### config.mk
export PLATFORM = asap7
export DESIGN_NAME = mux_scan_ctrl
export DESIGN_NICKNAME = d
export VERILOG_FILES = /design/src/rtl/mux_scan_ctrl.sv
export SDC_FILE = /design/constraint.sdc
export NUM_CORES = 1
export LEC_CHECK = 0
export BUFFER_PORTS_ARGS = -buffer_cell BUFx2_ASAP7_75t_R
export CAP_MARGIN = 20
export CORE_AREA = 1 1 9.4 9.6
export CORNER = BC
export DETAILED_ROUTE_END_ITERATION = 16
export DIE_AREA = 0 0 10.4 10.6
export GPL_TIMING_DRIVEN = 0
export MAX_ROUTING_LAYER = M5
export PLACE_DENSITY = 0.85
export RECOVER_POWER = 50
export SLEW_MARGIN = 10
export SYNTH_ARGS = -nofsm -noshare
export SYNTH_HDL_FRONTEND = slang
export SYNTH_SLANG_ARGS = --single-unit
### constraint.sdc
# times in ps, capacitances in fF
create_clock -name clk -period 475 [get_ports clk]
set_input_delay 23.75 -clock clk [delete_from_list [all_inputs] [get_ports clk]]
set_output_delay 23.75 -clock clk [all_outputs]
set_load 1 [all_outputs]
### src/rtl/mux_scan_ctrl.sv
// Scans the enabled channels of an external 2**swidth:1 mux and captures one sample per channel.
// Latency: first capture DWELL edges after the start edge, then one capture every DWELL edges.
// Backpressure: none; the consumer must accept every dout_valid pulse, and stop aborts at once.
//
// Ports:
//   clk, rst_n         clock and asynchronous active-low reset
//   start, stop        level-sampled scan request / abort (stop wins)
//   mode               0 = single pass, 1 = continuous (sampled at start)
//   ch_en              channel enable mask (sampled at start)
//   din                mux output; sel drives the mux select
//   dout, dout_ch      captured sample and its channel, qualified by dout_valid
//   busy, done         scanning flag and single-pass completion pulse
module mux_scan_ctrl #(
  parameter int width  = 4,
  parameter int swidth = 4,
  parameter int DWELL  = 2
) (
  input  logic                   clk,
  input  logic                   rst_n,
  input  logic                   start,
  input  logic                   stop,
  input  logic                   mode,
  input  logic [2**swidth-1:0]   ch_en,
  input  logic [width-1:0]       din,
  output logic [swidth-1:0]      sel,
  output logic [width-1:0]       dout,
  output logic [swidth-1:0]      dout_ch,
  output logic                   dout_valid,
  output logic                   busy,
  output logic                   done
);

  localparam int nch = 2**swidth;

  typedef enum logic [1:0] {IDLE, SCAN, DONE} state_t;

  state_t            state;
  logic [7:0]        cnt;
  logic [nch-1:0]    mask_r;
  logic              mode_r;
  logic [swidth-1:0] first_new;
  logic [swidth-1:0] first_lat;
  logic [swidth-1:0] next_ch;
  logic              has_next;

  function automatic logic [swidth-1:0] lowest(input logic [nch-1:0] m);
    logic [swidth-1:0] r;
    r = '0;
    // Descending walk so the lowest set bit is the last one written.
    for (int i = nch - 1; i >= 0; i--) begin
      if (m[i]) r = swidth'(i);
    end
    return r;
  endfunction

  assign first_new = lowest(ch_en);
  assign first_lat = lowest(mask_r);

  // Next enabled channel strictly above sel; falls back to the lowest
  // enabled channel, which is the wrap target in continuous mode.
  always_comb begin
    has_next = 1'b0;
    next_ch  = first_lat;
    for (int i = nch - 1; i >= 0; i--) begin
      if (mask_r[i] && (i > int'(sel))) begin
        has_next = 1'b1;
        next_ch  = swidth'(i);
      end
    end
  end

  always_ff @(posedge clk or negedge rst_n) begin
    if (!rst_n) begin
      state      <= IDLE;
      cnt        <= '0;
      mask_r     <= '0;
      mode_r     <= 1'b0;
      sel        <= '0;
      dout       <= '0;
      dout_ch    <= '0;
      dout_valid <= 1'b0;
      busy       <= 1'b0;
      done       <= 1'b0;
    end else begin
      dout_valid <= 1'b0;
      done       <= 1'b0;
      case (state)
        IDLE: begin
          if (start && !stop && (|ch_en)) begin
            mask_r <= ch_en;
            mode_r <= mode;
            sel    <= first_new;
            cnt    <= '0;
            busy   <= 1'b1;
            state  <= SCAN;
          end
        end
        SCAN: begin
          if (stop) begin
            // Abort wins over a coincident capture; dout/dout_ch hold.
            state <= IDLE;
            busy  <= 1'b0;
            sel   <= '0;
            cnt   <= '0;
          end else if (cnt == 8'(DWELL - 1)) begin
            cnt        <= '0;
            dout       <= din;
            dout_ch    <= sel;
            dout_valid <= 1'b1;
            if (has_next || mode_r) begin
              sel <= next_ch;
            end else begin
              // Last channel of a single pass: done pulses on the next edge
              // so it never overlaps dout_valid.
              sel   <= '0;
              state <= DONE;
            end
          end else begin
            cnt <= cnt + 8'd1;
          end
        end
        DONE: begin
          busy  <= 1'b0;
          done  <= 1'b1;
          state <= IDLE;
        end
        default: state <= IDLE;
      endcase
    end
  end

endmodule

# After elaboration in Yosys (flattened, before gate mapping)
# Index checks and enable logic that the tools add are counted.
# word_totals
regBits	42
wordCells	146
# op_classes
addsub	1
n_lt_le_gt_ge	15
eq_ne	7
n_mux	83
n_bitwise	1
n_reduce_logical	29
# ops
operator	n
$mux 4	51
$gt 4x4->1 const A	8
$mux 8	3
$mux 1	21
$logic_and 1x1->1	17
$gt 3x4->1 const A	4
$pmux 8 s2	1
$reduce_or 16->1	1
$reduce_and 3->1	4
$add 8x1->8 const B	1
$eq 8x1->1 const B	1
$gt 2x4->1 const A	2
$mux 2	4
$pmux 4 s2	1
$ne 3x3->1 const B	2
$gt 1x4->1 const A	1
$ne 2x2->1 const B	2
$pmux 2 s2	1
$reduce_and 2->1	2
$pmux 1 s3	1
$reduce_bool 3->1	1
$eq 2x1->1 const B	1
$eq 2x2->1 const B	1
$logic_not 2->1	1
4 further kinds	4

# Longest topological paths before layout
# Gate-level depths: netlist of run 1.
# depth
depth_word	35
depth_mapped	8

# Least setup slack after synthesis of run 1
# No wires, ideal clock.
# synth_path
path_type	reg-to-reg
start	register sel[2]
end	register sel[2]
setup_time_ps	15.2
arrival_time_ps	201.5
required_time_ps	459.8
slack_ps	258.3
path_stages_with_launch	9
synth_period_minus_slack_ps	216.7
cell_sequence	DFFASRHQNx1 BUFx6f AND3x4 AND3x4 OR5x1 NOR2x1 AO21x2 OR4x1 AOI22x1
# synth_between
elab_chain_cells	22
word_cells_on_any_way	65
cone_classes	15 x order compare; 34 x mux; 16 x reduce/logical
# synth_rtl
item	line_no	rtl
from (decl)	25	output logic [swidth-1:0] sel,
from (signal assigned)	92	sel <= first_new;
from (signal assigned)	111	sel <= next_ch;
$gt 4x4->1	65	if (mask_r[i] && (i > int'(sel))) begin
$logic_and 1x1->1	65	
$mux 1 (15 in a row)	65	
$logic_or 1x1->1	110	if (has_next || mode_r) begin
$mux 4 *	110	
$mux 4 *	105	end else if (cnt == 8'(DWELL - 1)) begin
$mux 4 *	99	if (stop) begin
$pmux 4 s2 *	87	case (state)
# Every way passes the cells marked *; elsewhere a longest branch is shown, timed or not. The select of a mux whose other input is x is not followed.
# A chain may end at the register's enable or synchronous reset.

# Worst setup path in the final report of run 1
# layout_path
start	register sel[3]
end	register sel[2]
# Same word-level chain as after synthesis.

==> results of run 1 <==
==> Yosys cell counts <==
library cell and count:
DFFASRHQNx1 42, AO21x1 40, INVx1 40, NOR2x1 23
AND2x2 21, NAND2x1 20, OA21x2 15, OR3x1 12
OR4x1 9, AND3x1 8, AOI21x1 8, OA211x2 7
BUFx2 6, AOI211x1 5, BUFx6f 5, OAI21x1 5
OR2x2 5, AND4x1 4, AO32x1 4, AO221x1 3
NOR3x1 3, OR3x2 3, XOR2x2 3, AND2x4 2
AND3x4 2, AO21x2 2, AOI22x1 2, INVx2 2
AND4x2 1, AND5x1 1, AO22x1 1, AO31x2 1
INVx3 1, NOR2x2 1, OA22x2 1, OR3x4 1
OR4x2 1, OR5x1 1, TIEHIx1 1
==> sequential cells by signal (all words and copies together) (netlist names), 2 cells and up <==
name and cells:
state 2, dout_ch 4, dout 4, cnt 8, sel 4, mask_r 16
==> how the worst max path moves through the flow <==
| stage | cells after the start | slack, ps | end | startpoint |
|---|---|---|---|---|
| after floorplan | 8 | 258 | sel[2]$_DFFE_PN0P_ | sel[2]$_DFFE_PN0P_ |
| after global routing | 8 | 233 | sel[2]$_DFFE_PN0P_ | sel[3]$_DFFE_PN0P_ |
| after global placement | 8 | 247 | sel[2]$_DFFE_PN0P_ | sel[3]$_DFFE_PN0P_ |
| after CTS | 8 | 240 | sel[2]$_DFFE_PN0P_ | sel[3]$_DFFE_PN0P_ |
| after detailed placement | 8 | 245 | sel[2]$_DFFE_PN0P_ | sel[3]$_DFFE_PN0P_ |
| final | 8 | 236 | sel[2]$_DFFE_PN0P_ | sel[3]$_DFFE_PN0P_ |
==> power groups by stage <==
stage	registers (mW)	clock network, mW	logic (mW)
finish	0.256	0.0714	0.508
CTS	0.255	0.0717	0.505
detailed placement	0.259	0	0.501
floorplan	0.252	0	0.429
global placement	0.258	0	0.496
global route	0.259	0.0751	0.529
==> layer usage <==
layer,part of all wire (%),up-vias,GRT usage (%)
M7,0,-,-
M6,0,0,-
M5,4.2,0,3.46
M4,10,33,2.18
M3,50,207,18.8
M2,36,1736,20.7
M1,-,1230,-
==> layout make-up <==
class / instances / share of cell area (%)
Clock inverter: 3 / 1.03
Clock buffer: 5 / 0.738
Inverter: 43 / 3.93
Timing Repair Buffer: 53 / 7.82
Multi-Input combinational cell: 215 / 44.5
Sequential cell: 42 / 32.2
Buffer: 11 / 2.36
Tap cell: 62 / 3.66
Tie cell: 42 / 3.72
==> layout by cell type, fill, tap and decap left out, drive strengths merged, types with 2 or more instances in the layout <==
master / synthesis / layout
OR3: 16 / 16
XOR2: 3 / 3
AO221: 3 / 3
DFFASRHQN: 42 / 42
AO21: 42 / 42
TIEHI: 1 / 42
NOR2: 24 / 24
NOR3: 3 / 3
OAI21: 5 / 5
NAND2: 20 / 20
INV: 43 / 45
OA21: 15 / 15
BUF: 11 / 69
AOI21: 8 / 8
AND3: 10 / 10
AOI211: 5 / 5
AOI22: 2 / 2
AND2: 23 / 23
OR4: 10 / 10
OA211: 7 / 7
OR2: 5 / 5
AND4: 5 / 5
AO32: 4 / 4
==> repair_timing <==
item | 4_1_cts | 5_1_grt
endpoints found under the hold margin | 12 | 2
setup endpoints to repair | 0 | 0
hold buffers | 12 | 2
==> critical path, stage by stage (launching register included) <==
cell	delay, ps
DFFASRHQNx1	56
BUFx6f	21
INVx3	13
AOI211x1	24
OR5x1	30
NOR2x1	13
AO21x2	25
OR4x1	29
AOI22x1	12
==> stage by stage <==
step	hold slack, ps	setup slack, ps	area [sq um]	utilization [%]	std cells
2_1_floorplan	6.85	258	42.8	-	353
3_3_place_gp	38.5	247	47.5	67.8	454
5_1_grt	0.467	233	49.4	70.5	476
3_5_place_dp	38.6	245	47.5	67.8	454
4_1_cts	1.43	240	49.2	70.3	474
6_report	2.77	236	49.4	70.5	476
==> kinds of logic (layout without fill, tap and decap cells) <==
| group | after synthesis | after routing | share of synthesized area (%) |
|---|---|---|---|
| AOI/OAI and AO/OA | 94 | 94 | 24.7 |
| and+or+nand+nor | 118 | 118 | 27.6 |
| buffers and inverters | 54 | 115 | 7.57 |
| other | 1 | 42 | 0.107 |
| DFF | 42 | 42 | 38.8 |
| xor gates and xnor gates | 3 | 3 | 1.17 |
==> summary.log, run 1 <==
qor: die.initial_cell_density_of_the_core 58.6%
qor: cts.tritoncts built
qor: setup_path.setup.reg_to_reg.worst_slack 236 ps
qor: cts.total_cts_buffers 5
qor: routing.m3_length 403 um
qor: logic_synthesis.average_footprint_of_a_synthesized_cell 0.132 sq um
qor: die.fp.dieArea 110 sq um
qor: sta.final.period_utilization 50.4%
qor: die.design.core.area 70.1 sq um
qor: routing.m2Wirelength 292 um
qor: pwr.swShare 43.4%
qor: setup_path.crit-reg2reg-launch sel[3]$_DFFE_PN0P_
qor: die.die_h 10.6 um
qor: setup_path.timing.critical_path.required 504 ps
qor: sta.slew_headroom 57.3%
qor: routing.antenna_violating_nets_remaining 0
qor: grt.grt_max_degree 43
qor: grt.grt_first_pass_wirelength 1330 um
qor: logic_synthesis.yosys.cell_types.count 39
qor: sta.unrepaired_setup_endpoints_after_global_routing false
qor: pwr.power.density_cell_area 16900 mW/mm^2
qor: cells_and_area.layout.filler_cells 377
qor: flow_run.cap_viol_max_count 0
qor: setup_path.worstPathArrival 268 ps
qor: status.status completed
qor: routing.detail_route.vias_per_cell 6.74
qor: cts.clock_sink_count 42
qor: pwr.leakage_dissipation 24.0 nW
qor: cells_and_area.insertedDiodeCount 0
qor: sta.fmax 4180 MHz
qor: cells_and_area.seqCellArea 15.9 sq um
qor: sta.worst_clock_skew 4.58 ps
qor: cts.postCtsResizedCells 0
qor: pwr.power.total 0.835 mW
qor: cts.insertion_delay 42 ps
qor: routing.wirelength 812 um
qor: cells_and_area.multi_input_comb_area 22.0 sq um
qor: sta.timing_worst_slew_pin_value 137 ps
qor: die.std_cell_rows 31
qor: routing.drt_iter0_drc 52
qor: grt.globalRouteOverflowTotal 0
qor: logic_synthesis.yosys_warnings 1
qor: placed_design.post_dp_hpwl 622 um
qor: cells_and_area.nets 438
qor: pwr.clock_power_share 8.6%
qor: cts.cts_root_buf BUFx2
qor: cells_and_area.syn_to_final_growth 20.3%
qor: pwr.p_sw 0.363 mW
qor: setup_path.start_kind flop
qor: logic_synthesis.synth-seq-cells 42
qor: grt.grt_util_all_layers 12.1%
qor: sta.final.setup.tns 0 ps
qor: sta.timing_hold_violations_final 0
qor: sta.report.final.setup_viol 0
qor: pwr.power.sequential.fraction 30.6%
qor: cells_and_area.layout-drive-gt1-share 34.1%
qor: routing.drt_pre_antenna_iters 4
qor: setup_path.critPathKind reg -> reg
qor: cts.ctsHtreeMaxLevel 2
qor: logic_synthesis.synth_top_cell_area_share 38.8%
qor: sta.post-route-min-period 239 ps
qor: pwr.power.share.combinational 60.8%
qor: cts.cts.repair_timing.setup_buffer_count 0
qor: die.top_level_ports 40
qor: setup_path.crit-reg2reg-capture sel[2]$_DFFE_PN0P_
qor: setup_path.setup.worst_path.end_class flop
qor: placed_design.gp_routability_congestion 0.663
qor: pwr.p_int 0.472 mW
qor: sta.slew_violations 0
qor: placed_design.place.port_buffers 39
qor: routing.routed-via-count 3206
qor: logic_synthesis.synth-seq-area-share 38.8%
qor: logic_synthesis.syn_area 41.0 sq um
qor: routing.total_length_of_routed_m4_wires 82 um
qor: logic_synthesis.synth_largest_area_cell DFFASRHQNx1
qor: pwr.power.ir.vdd_worst 4250 uV
qor: cts.clock_tree.buffer_depth 2
qor: min_path.worstHoldPathType in -> async
qor: setup_path.timing.critical_path.fanout_max 10
qor: logic_synthesis.top_post_synthesis_cells_by_area DFFASRHQNx1 (39%), AO21x1 (8.5%), NOR2x1 (4.9%)
qor: setup_path.worst_r2r_path_depth 8
qor: routing.drt_drc_violations_left 0
qor: routing.routedWlPerCell 1.71 um
qor: logic_synthesis.synth_cells 312
qor: cts.clkSlewWorstSetupHoldPaths 33 ps
qor: die.die_x 10.4 um
qor: grt.first_global_vias 3008
No activity file was read; power rests on OpenSTA's default activity.
==> run 2: changes to the inputs <==
--- a/config.mk
+++ b/config.mk
@@ -5,15 +5,16 @@
 export SDC_FILE = /design/constraint.sdc
 export NUM_CORES = 1
 export LEC_CHECK = 0
+export ABC_AREA = 1
 export BUFFER_PORTS_ARGS = -buffer_cell BUFx2_ASAP7_75t_R
 export CAP_MARGIN = 20
-export CORE_AREA = 1 1 9.4 9.6
+export CORE_AREA = 1 1 9.5 9.7
 export CORNER = BC
 export DETAILED_ROUTE_END_ITERATION = 16
-export DIE_AREA = 0 0 10.4 10.6
+export DIE_AREA = 0 0 10.5 10.7
 export GPL_TIMING_DRIVEN = 0
 export MAX_ROUTING_LAYER = M5
-export PLACE_DENSITY = 0.85
+export PLACE_DENSITY = 0.83
 export RECOVER_POWER = 50
 export SLEW_MARGIN = 10
 export SYNTH_ARGS = -nofsm -noshare
==> constraint.sdc (replaced) <==
# times in ps, capacitances in fF
create_clock -name clk -period 230 [get_ports clk]
set_input_delay 11.5 -clock clk [delete_from_list [all_inputs] [get_ports clk]]
set_output_delay 11.5 -clock clk [all_outputs]
set_load 1 [all_outputs]
==> summary.log, run 2 <==
qor: logic_synthesis.synth_largest_area_cell DFFASRHQNx1
qor: pwr.leakage_dissipation 27.6 nW
qor: logic_synthesis.synth_top_flop_cell DFFASRHQNx1
qor: die.initial_cell_density_of_the_core 57.8%
qor: placed_design.place.port_buffers 39
qor: sta.slew_headroom 58.7%
qor: cts.clock_tree.buffer_depth 2
qor: pwr.power.total 1.71 mW
qor: routing.routedWlPerCell 1.62 um
qor: die.std_cell_rows 31
qor: setup_path.critPathKind reg -> reg
qor: setup_path.cpPeakStageDelay 47 ps
qor: cells_and_area.top_regs mask_r: 16 flops, cnt: 8 flops
qor: cts.tritoncts built
qor: flow_run.cap_viol_max_count 0
qor: cts.cts_root_buf BUFx2
qor: sta.timing_worst_slew_pin_value 132 ps
qor: setup_path.worst_path_cell_chain BUFx6f, BUFx3, OA211x2, NOR2x1, INVx1, NOR2x1, AND2x2, NAND2x1, AND3x1, OA21x2, OA21x2, AO21x2
qor: sta.post-route-min-period 244 ps
qor: cells_and_area.largest_reg_flops 16
qor: routing.drt_iter0_drc 105
qor: pwr.swShare 44.5%
qor: setup_path.critical_path.n_buffers_inverters 3
qor: cells_and_area.register_with_the_most_flip_flops mask_r
qor: pwr.power.share.combinational 63.8%
qor: cells_and_area.layout-drive-gt1-share 36.0%
qor: die.top_level_ports 40
qor: cts.clock_sink_count 42
qor: grt.grt_first_pass_wirelength 1440 um
qor: logic_synthesis.average_footprint_of_a_synthesized_cell 0.123 sq um
qor: routing.drt_drc_violations_left 0
qor: setup_path.timing.critical_path.required 263 ps
qor: status.violations negative hold slack, negative setup slack
qor: cts.ctsHtreeMaxLevel 2
qor: grt.globalRouteOverflowTotal 0
qor: logic_synthesis.most_used_standard_cell_by_instance_count_after_synthesis INVx1
qor: pwr.p_sw 0.759 mW
qor: die.die_x 10.5 um
qor: placed_design.post-place-cells 473
qor: routing.drt_pre_antenna_iters 3
qor: cts.total_cts_buffers 5
qor: placed_design.gp_routability_congestion 0.628
qor: die.design.core.area 70.5 sq um
qor: routing.detail_route.vias_per_cell 6.20
qor: grt.grt_util_all_layers 13.0%
qor: setup_path.cpMaxStageDelayCell DFFASRHQNx1
qor: placed_design.placed_area 47.2 sq um
qor: cells_and_area.nets 505
qor: logic_synthesis.syn_area 40.7 sq um
qor: routing.routed-via-count 3369
qor: status.status complete, but fails checks
qor: grt.first_global_vias 3232
qor: cells_and_area.commonest_non_fill_non_tap_cell_in_the_layout BUFx2
qor: cells_and_area.post_layout_nonfiller_instances 543
qor: pwr.power.ir.vdd_worst 9150 uV
qor: logic_synthesis.synth-seq-cells 42
qor: logic_synthesis.async_reset_ff_share 100%
qor: sta.hold_ws -0.373 ps
qor: cells_and_area.insertedDiodeCount 0
qor: pwr.power.density_cell_area 32000 mW/mm^2
qor: pwr.p_int 0.946 mW
qor: sta.worst_clock_skew 6.91 ps
qor: cells_and_area.syn_to_final_growth 30.8%
qor: sta.timing_hold_violations_final 1
qor: grt.grt_max_degree 43
qor: setup_path.worstPathArrival 277 ps
qor: logic_synthesis.synth-seq-area-share 39.1%
qor: logic_synthesis.yosys.cell_types.count 31
qor: sta.unrepaired_setup_endpoints_after_global_routing true
qor: sta.postLayoutSetupSlackWorst -14.3 ps
qor: routing.antenna_violating_nets_remaining 0
qor: sta.fmax 4090 MHz
qor: pwr.power.sequential.fraction 27.9%
qor: routing.wirelength 879 um
qor: placed_design.post_dp_hpwl 640 um
qor: sta.final.period_utilization 106%
qor: die.fp.dieArea 112 sq um
qor: setup_path.cpLargestDelayFamily simple AND/OR/NAND/NOR gates
qor: logic_synthesis.synth_top_cell_area_share 39.1%
qor: cells_and_area.design_area 53.3 sq um
qor: logic_synthesis.synth_cells 331
qor: pwr.clock_power_share 8.4%
qor: min_path.worstHoldPathType in -> async
qor: cells_and_area.final_cell_mix BUFx2 (78), INVx1 (66), AO21x1 (45), DFFASRHQNx1 (42), TIEHIx1 (42)
qor: setup_path.start_kind flop
qor: sta.report.final.setup_viol 5
qor: sta.slew_violations 0
qor: setup_path.timing.critical_path.fanout_max 5
qor: logic_synthesis.synthTopCellsByCount INVx1 (67), AO21x1 (45), DFFASRHQNx1 (42)
qor: cts.insertion_delay 43 ps
qor: logic_synthesis.yosys_warnings 1
qor: cts.clkSlewWorstSetupHoldPaths 36 ps
qor: die.die_h 10.7 um
qor: logic_synthesis.top_post_synthesis_cells_by_area DFFASRHQNx1 (39%), AO21x1 (9.7%), INVx1 (7.2%)
qor: setup_path.setup.worst_path.end_class flop
-- run 2: cell count changes after synthesis, moves of 6 or more --
cell,before,now
AND3x1,8,32
AOI21x1,8,15
INVx1,40,67
NAND2x1,20,14
OA21x2,15,8
OAI21x1,5,16
OR3x1,12,0
OR4x1,9,1
-- run 2: repair_timing --
action                                  4_1_cts  5_1_grt
gates cloned                                  0        0
gates resized for setup                       1        3
hold buffers                                 30        1
hold endpoints to repair                     64        1
endpoints found under the setup margin        6        6
setup buffers                                20       11
pin swaps                                    15        9
-- run 2: layer usage --
| metal | vias to the layer above | wire (um) | global-route usage (%) |
|---|---|---|---|
| M4 | 22 | 92 | 2.16 |
| M3 | 234 | 464 | 21.9 |
| M7 | - | 0 | - |
| M5 | 0 | 22 | 2.52 |
| M2 | 1786 | 300 | 21.5 |
| M6 | 0 | 0 | - |
| M1 | 1327 | - | - |
-- run 2: cells by family after synthesis --
group	Yosys count	share of synthesized area (%)
flops	42	39.1
simple gates	118	28.5
buf+inv	78	9.34
other cells	1	0.107
compound gates	92	23.0
-- run 2: final cells by class --
class,instances,area [sq um]
Buffer,6,0.569
Clock buffer,5,0.365
Clock inverter,3,0.496
Fill cell,351,17.2
Inverter,72,3.28
Multi-Input combinational cell,210,21.1
Sequential cell,42,15.9
Tap cell,62,1.81
Tie cell,42,1.84
Timing Repair Buffer,101,7.87
-- run 2: path summary, 6_finish.rpt --
kind	from	to	slack, ps	cells after the start
min in group clk	ch_en[12]	mask_r[12]$_DFFE_PN0P_	4	4
max in group asynchronous	rst_n	mask_r[6]$_DFFE_PN0P_	200	2
min reg2reg	cnt[0]$_DFFE_PN0P_	cnt[0]$_DFFE_PN0P_	42	1
max reg2reg	sel[3]$_DFFE_PN0P_	sel[1]$_DFFE_PN0P_	-14	12
max	sel[3]$_DFFE_PN0P_	sel[1]$_DFFE_PN0P_	-14	12
min	rst_n	cnt[5]$_DFFE_PN0P_	-0.4	2
-- run 2: power groups by stage --
stage          logic, mW  registers [mW]  clock network [mW]
2_1_floorplan      0.757           0.482                   0
5_1_grt             1.13           0.482               0.152
4_1_cts             1.01           0.473               0.143
6_report            1.09           0.475               0.143
3_5_place_dp       0.889           0.495                   0
3_3_place_gp       0.876           0.493                   0
-- run 2: per-stage QoR --
stage                     setup slack, ps  utilization (%)  TNS (ps)
after floorplan                     -15.4                -     -29.3
after global placement              -29.6             66.9      -164
after detailed placement            -28.4             66.9      -211
after CTS                           -10.2             73.8     -18.3
after global routing                -18.4             75.6     -72.9
final                               -14.3             75.6     -39.8
-- run 2: worst register-to-register path: cells and delay by family, from the launching register on --
family          cells  stage delay (ps)
buf+inv             3               42
flops               1               47
simple gates        5               76
compound gates      4               68
==> run 3: changes to the inputs <==
--- a/config.mk
+++ b/config.mk
@@ -16,6 +16,7 @@
 export MAX_ROUTING_LAYER = M5
 export PLACE_DENSITY = 0.83
 export RECOVER_POWER = 50
+export SETUP_SLACK_MARGIN = 5.0
 export SLEW_MARGIN = 10
 export SYNTH_ARGS = -nofsm -noshare
 export SYNTH_HDL_FRONTEND = slang
==> summary.log, run 3 (synthesized netlist as in run 2, its figures left out) <==
qor: status.status complete, but fails checks
qor: status.violations negative hold slack, negative setup slack
qor: cells_and_area.layout.filler_cells 369
qor: cells_and_area.final_cell_mix BUFx2 (77), INVx1 (66), AO21x1 (45), DFFASRHQNx1 (42), TIEHIx1 (42)
qor: placed_design.gp_routability_congestion 0.626
qor: cts.insertion_delay 42 ps
qor: cells_and_area.largest_reg_flops 16
qor: sta.worst_clock_skew 5.64 ps
qor: routing.routedWlPerCell 1.55 um
qor: cells_and_area.syn_to_final_growth 31.1%
qor: sta.post-route-min-period 244 ps
qor: setup_path.timing.critical_path.fanout_max 4
qor: die.std_cell_rows 31
qor: sta.timing_worst_slew_pin_value 137 ps
qor: grt.grt_first_pass_wirelength 1430 um
qor: routing.drt_pre_antenna_iters 3
qor: sta.hold_ws -3.64 ps
qor: setup_path.critPathKind reg -> reg
qor: die.top_level_ports 40
qor: routing.total_length_of_routed_m4_wires 84 um
qor: routing.wirelength 837 um
qor: sta.slew_violations 0
qor: cts.cts_root_buf BUFx2
qor: grt.grt_max_degree 43
qor: grt.first_global_vias 3188
qor: sta.report.final.setup_viol 5
qor: routing.m2Wirelength 300 um
qor: flow_run.cap_viol_max_count 0
qor: sta.timing_hold_violations_final 4
qor: cts.clkSlewWorstSetupHoldPaths 34 ps
qor: cells_and_area.insertedDiodeCount 0
qor: die.die_h 10.7 um
qor: pwr.power.density_cell_area 31900 mW/mm^2
qor: pwr.power.ir.vdd_worst 7500 uV
qor: min_path.worstHoldPathType in -> async
qor: cells_and_area.multi_input_comb_area 21.4 sq um
qor: routing.drt_iter0_drc 115
qor: die.design.core.area 70.5 sq um
qor: cts.clock_sink_count 42
qor: cells_and_area.top_regs mask_r: 16 flops, cnt: 8 flops
qor: sta.final.setup.tns -26.4 ps
qor: placed_design.pre_cts_slack -29.3 ps
qor: setup_path.worstPathArrival 276 ps
qor: cts.ctsHtreeMaxLevel 2
qor: routing.routed-via-count 3279
qor: placed_design.post_dp_hpwl 636 um
qor: die.initial_cell_density_of_the_core 57.8%
qor: grt.globalRouteOverflowTotal 0
qor: routing.antenna_violating_nets_remaining 0
qor: cells_and_area.nets 503
qor: cells_and_area.seqCellArea 15.9 sq um
qor: cts.clock_tree.buffer_depth 2
qor: pwr.power.total 1.70 mW
qor: sta.fmax 4100 MHz
qor: routing.m3_length 429 um
qor: setup_path.setup.reg_to_reg.worst_slack -14 ps
qor: routing.drt_drc_violations_left 0
qor: pwr.leakage_dissipation 27.8 nW
qor: cells_and_area.commonest_non_fill_non_tap_cell_in_the_layout BUFx2
qor: cells_and_area.register_with_the_most_flip_flops mask_r
qor: setup_path.setup.worst_path.end_class flop
qor: cells_and_area.layout-drive-gt1-share 35.7%
qor: sta.unrepaired_setup_endpoints_after_global_routing true
qor: setup_path.start_kind flop
qor: sta.postLayoutSetupSlackWorst -13.9 ps
qor: grt.grt_util_all_layers 12.8%
qor: cells_and_area.final_core_utilization 75.7%
qor: sta.final.period_utilization 106%
qor: die.fp.dieArea 112 sq um
qor: setup_path.timing.critical_path.required 263 ps
qor: sta.slew_headroom 57.1%
qor: cts.total_cts_buffers 5
qor: placed_design.place.port_buffers 39
qor: die.die_x 10.5 um
qor: routing.detail_route.vias_per_cell 6.06
qor: cts.tritoncts built
-- run 3: cell count changes in the layout (fill, tap and decap cells not counted), sizes merged --
cell	before	now
BUF	112	110
-- run 3: power by group --
group	internal [mW]	total, mW	switching (mW)
Sequential	0.385	0.480	0.0945
Clock	0.0403	0.142	0.101
Combinational	0.528	1.08	0.553
Total	0.954	1.70	0.749
-- run 3: worst paths after layout --
check                              startpoint  depth (start not counted)               endpoint
hold reg to reg            cnt[0]$_DFFE_PN0P_                          1     cnt[0]$_DFFE_PN0P_
min in group clk                         mode                          4     mode_r$_DFFE_PN0P_
max in group asynchronous               rst_n                          2  mask_r[6]$_DFFE_PN0P_
setup reg to reg           sel[2]$_DFFE_PN0P_                         12     sel[1]$_DFFE_PN0P_
hold / removal                          rst_n                          2     cnt[5]$_DFFE_PN0P_
setup / recovery           sel[2]$_DFFE_PN0P_                         12     sel[1]$_DFFE_PN0P_
-- run 3: layer usage --
| metal | vias up | GRT usage [%] | share of wire (%) |
|---|---|---|---|
| M7 | - | - | 0 |
| M6 | 0 | - | 0 |
| M5 | 0 | 2.22 | 2.6 |
| M4 | 25 | 1.77 | 10 |
| M3 | 194 | 21.4 | 51 |
| M2 | 1737 | 22.0 | 36 |
| M1 | 1323 | - | - |
-- run 3: worst max-delay path, stage by stage (launching register included) --
cell and delay (ps):
DFFASRHQNx1 61, INVx2 10, NAND2x1 13, OA211x2 23
NOR2x1 12, INVx1 9, NOR2x1 9, AND2x2 18
NAND2x1 9, AND3x1 23, OA21x2 18, OA21x2 15
AO21x2 11
-- run 3: area by class of cell --
class                      instances  share of cell area (%)
buffer                             6                    1.07
sequential                        42                    29.8
tie                               42                    3.44
clock inverter                     3                   0.929
inverter                          72                    6.09
multi-input combinational        210                    40.0
timing repair buffer              99                    14.6
tap                               62                    3.39
clock buffer                       5                   0.683
-- run 3: through the flow --
step / cells / area [sq um] / hold slack, ps
floorplan: 372 / 42.5 / -5.40
global placement: 473 / 47.2 / 26.3
detailed placement: 473 / 47.2 / 26.5
CTS: 536 / 52.8 / 1.74
global route: 541 / 53.4 / 0.0451
finish: 541 / 53.4 / -3.64
-- run 3: what timing repair did --
action	in CTS	in global routing
gates cloned	0	0
setup buffers	25	5
gates resized for setup	3	1
setup endpoints to repair	6	10
hold buffers	30	0
endpoints found under the hold margin	64	0
pin swaps	14	5
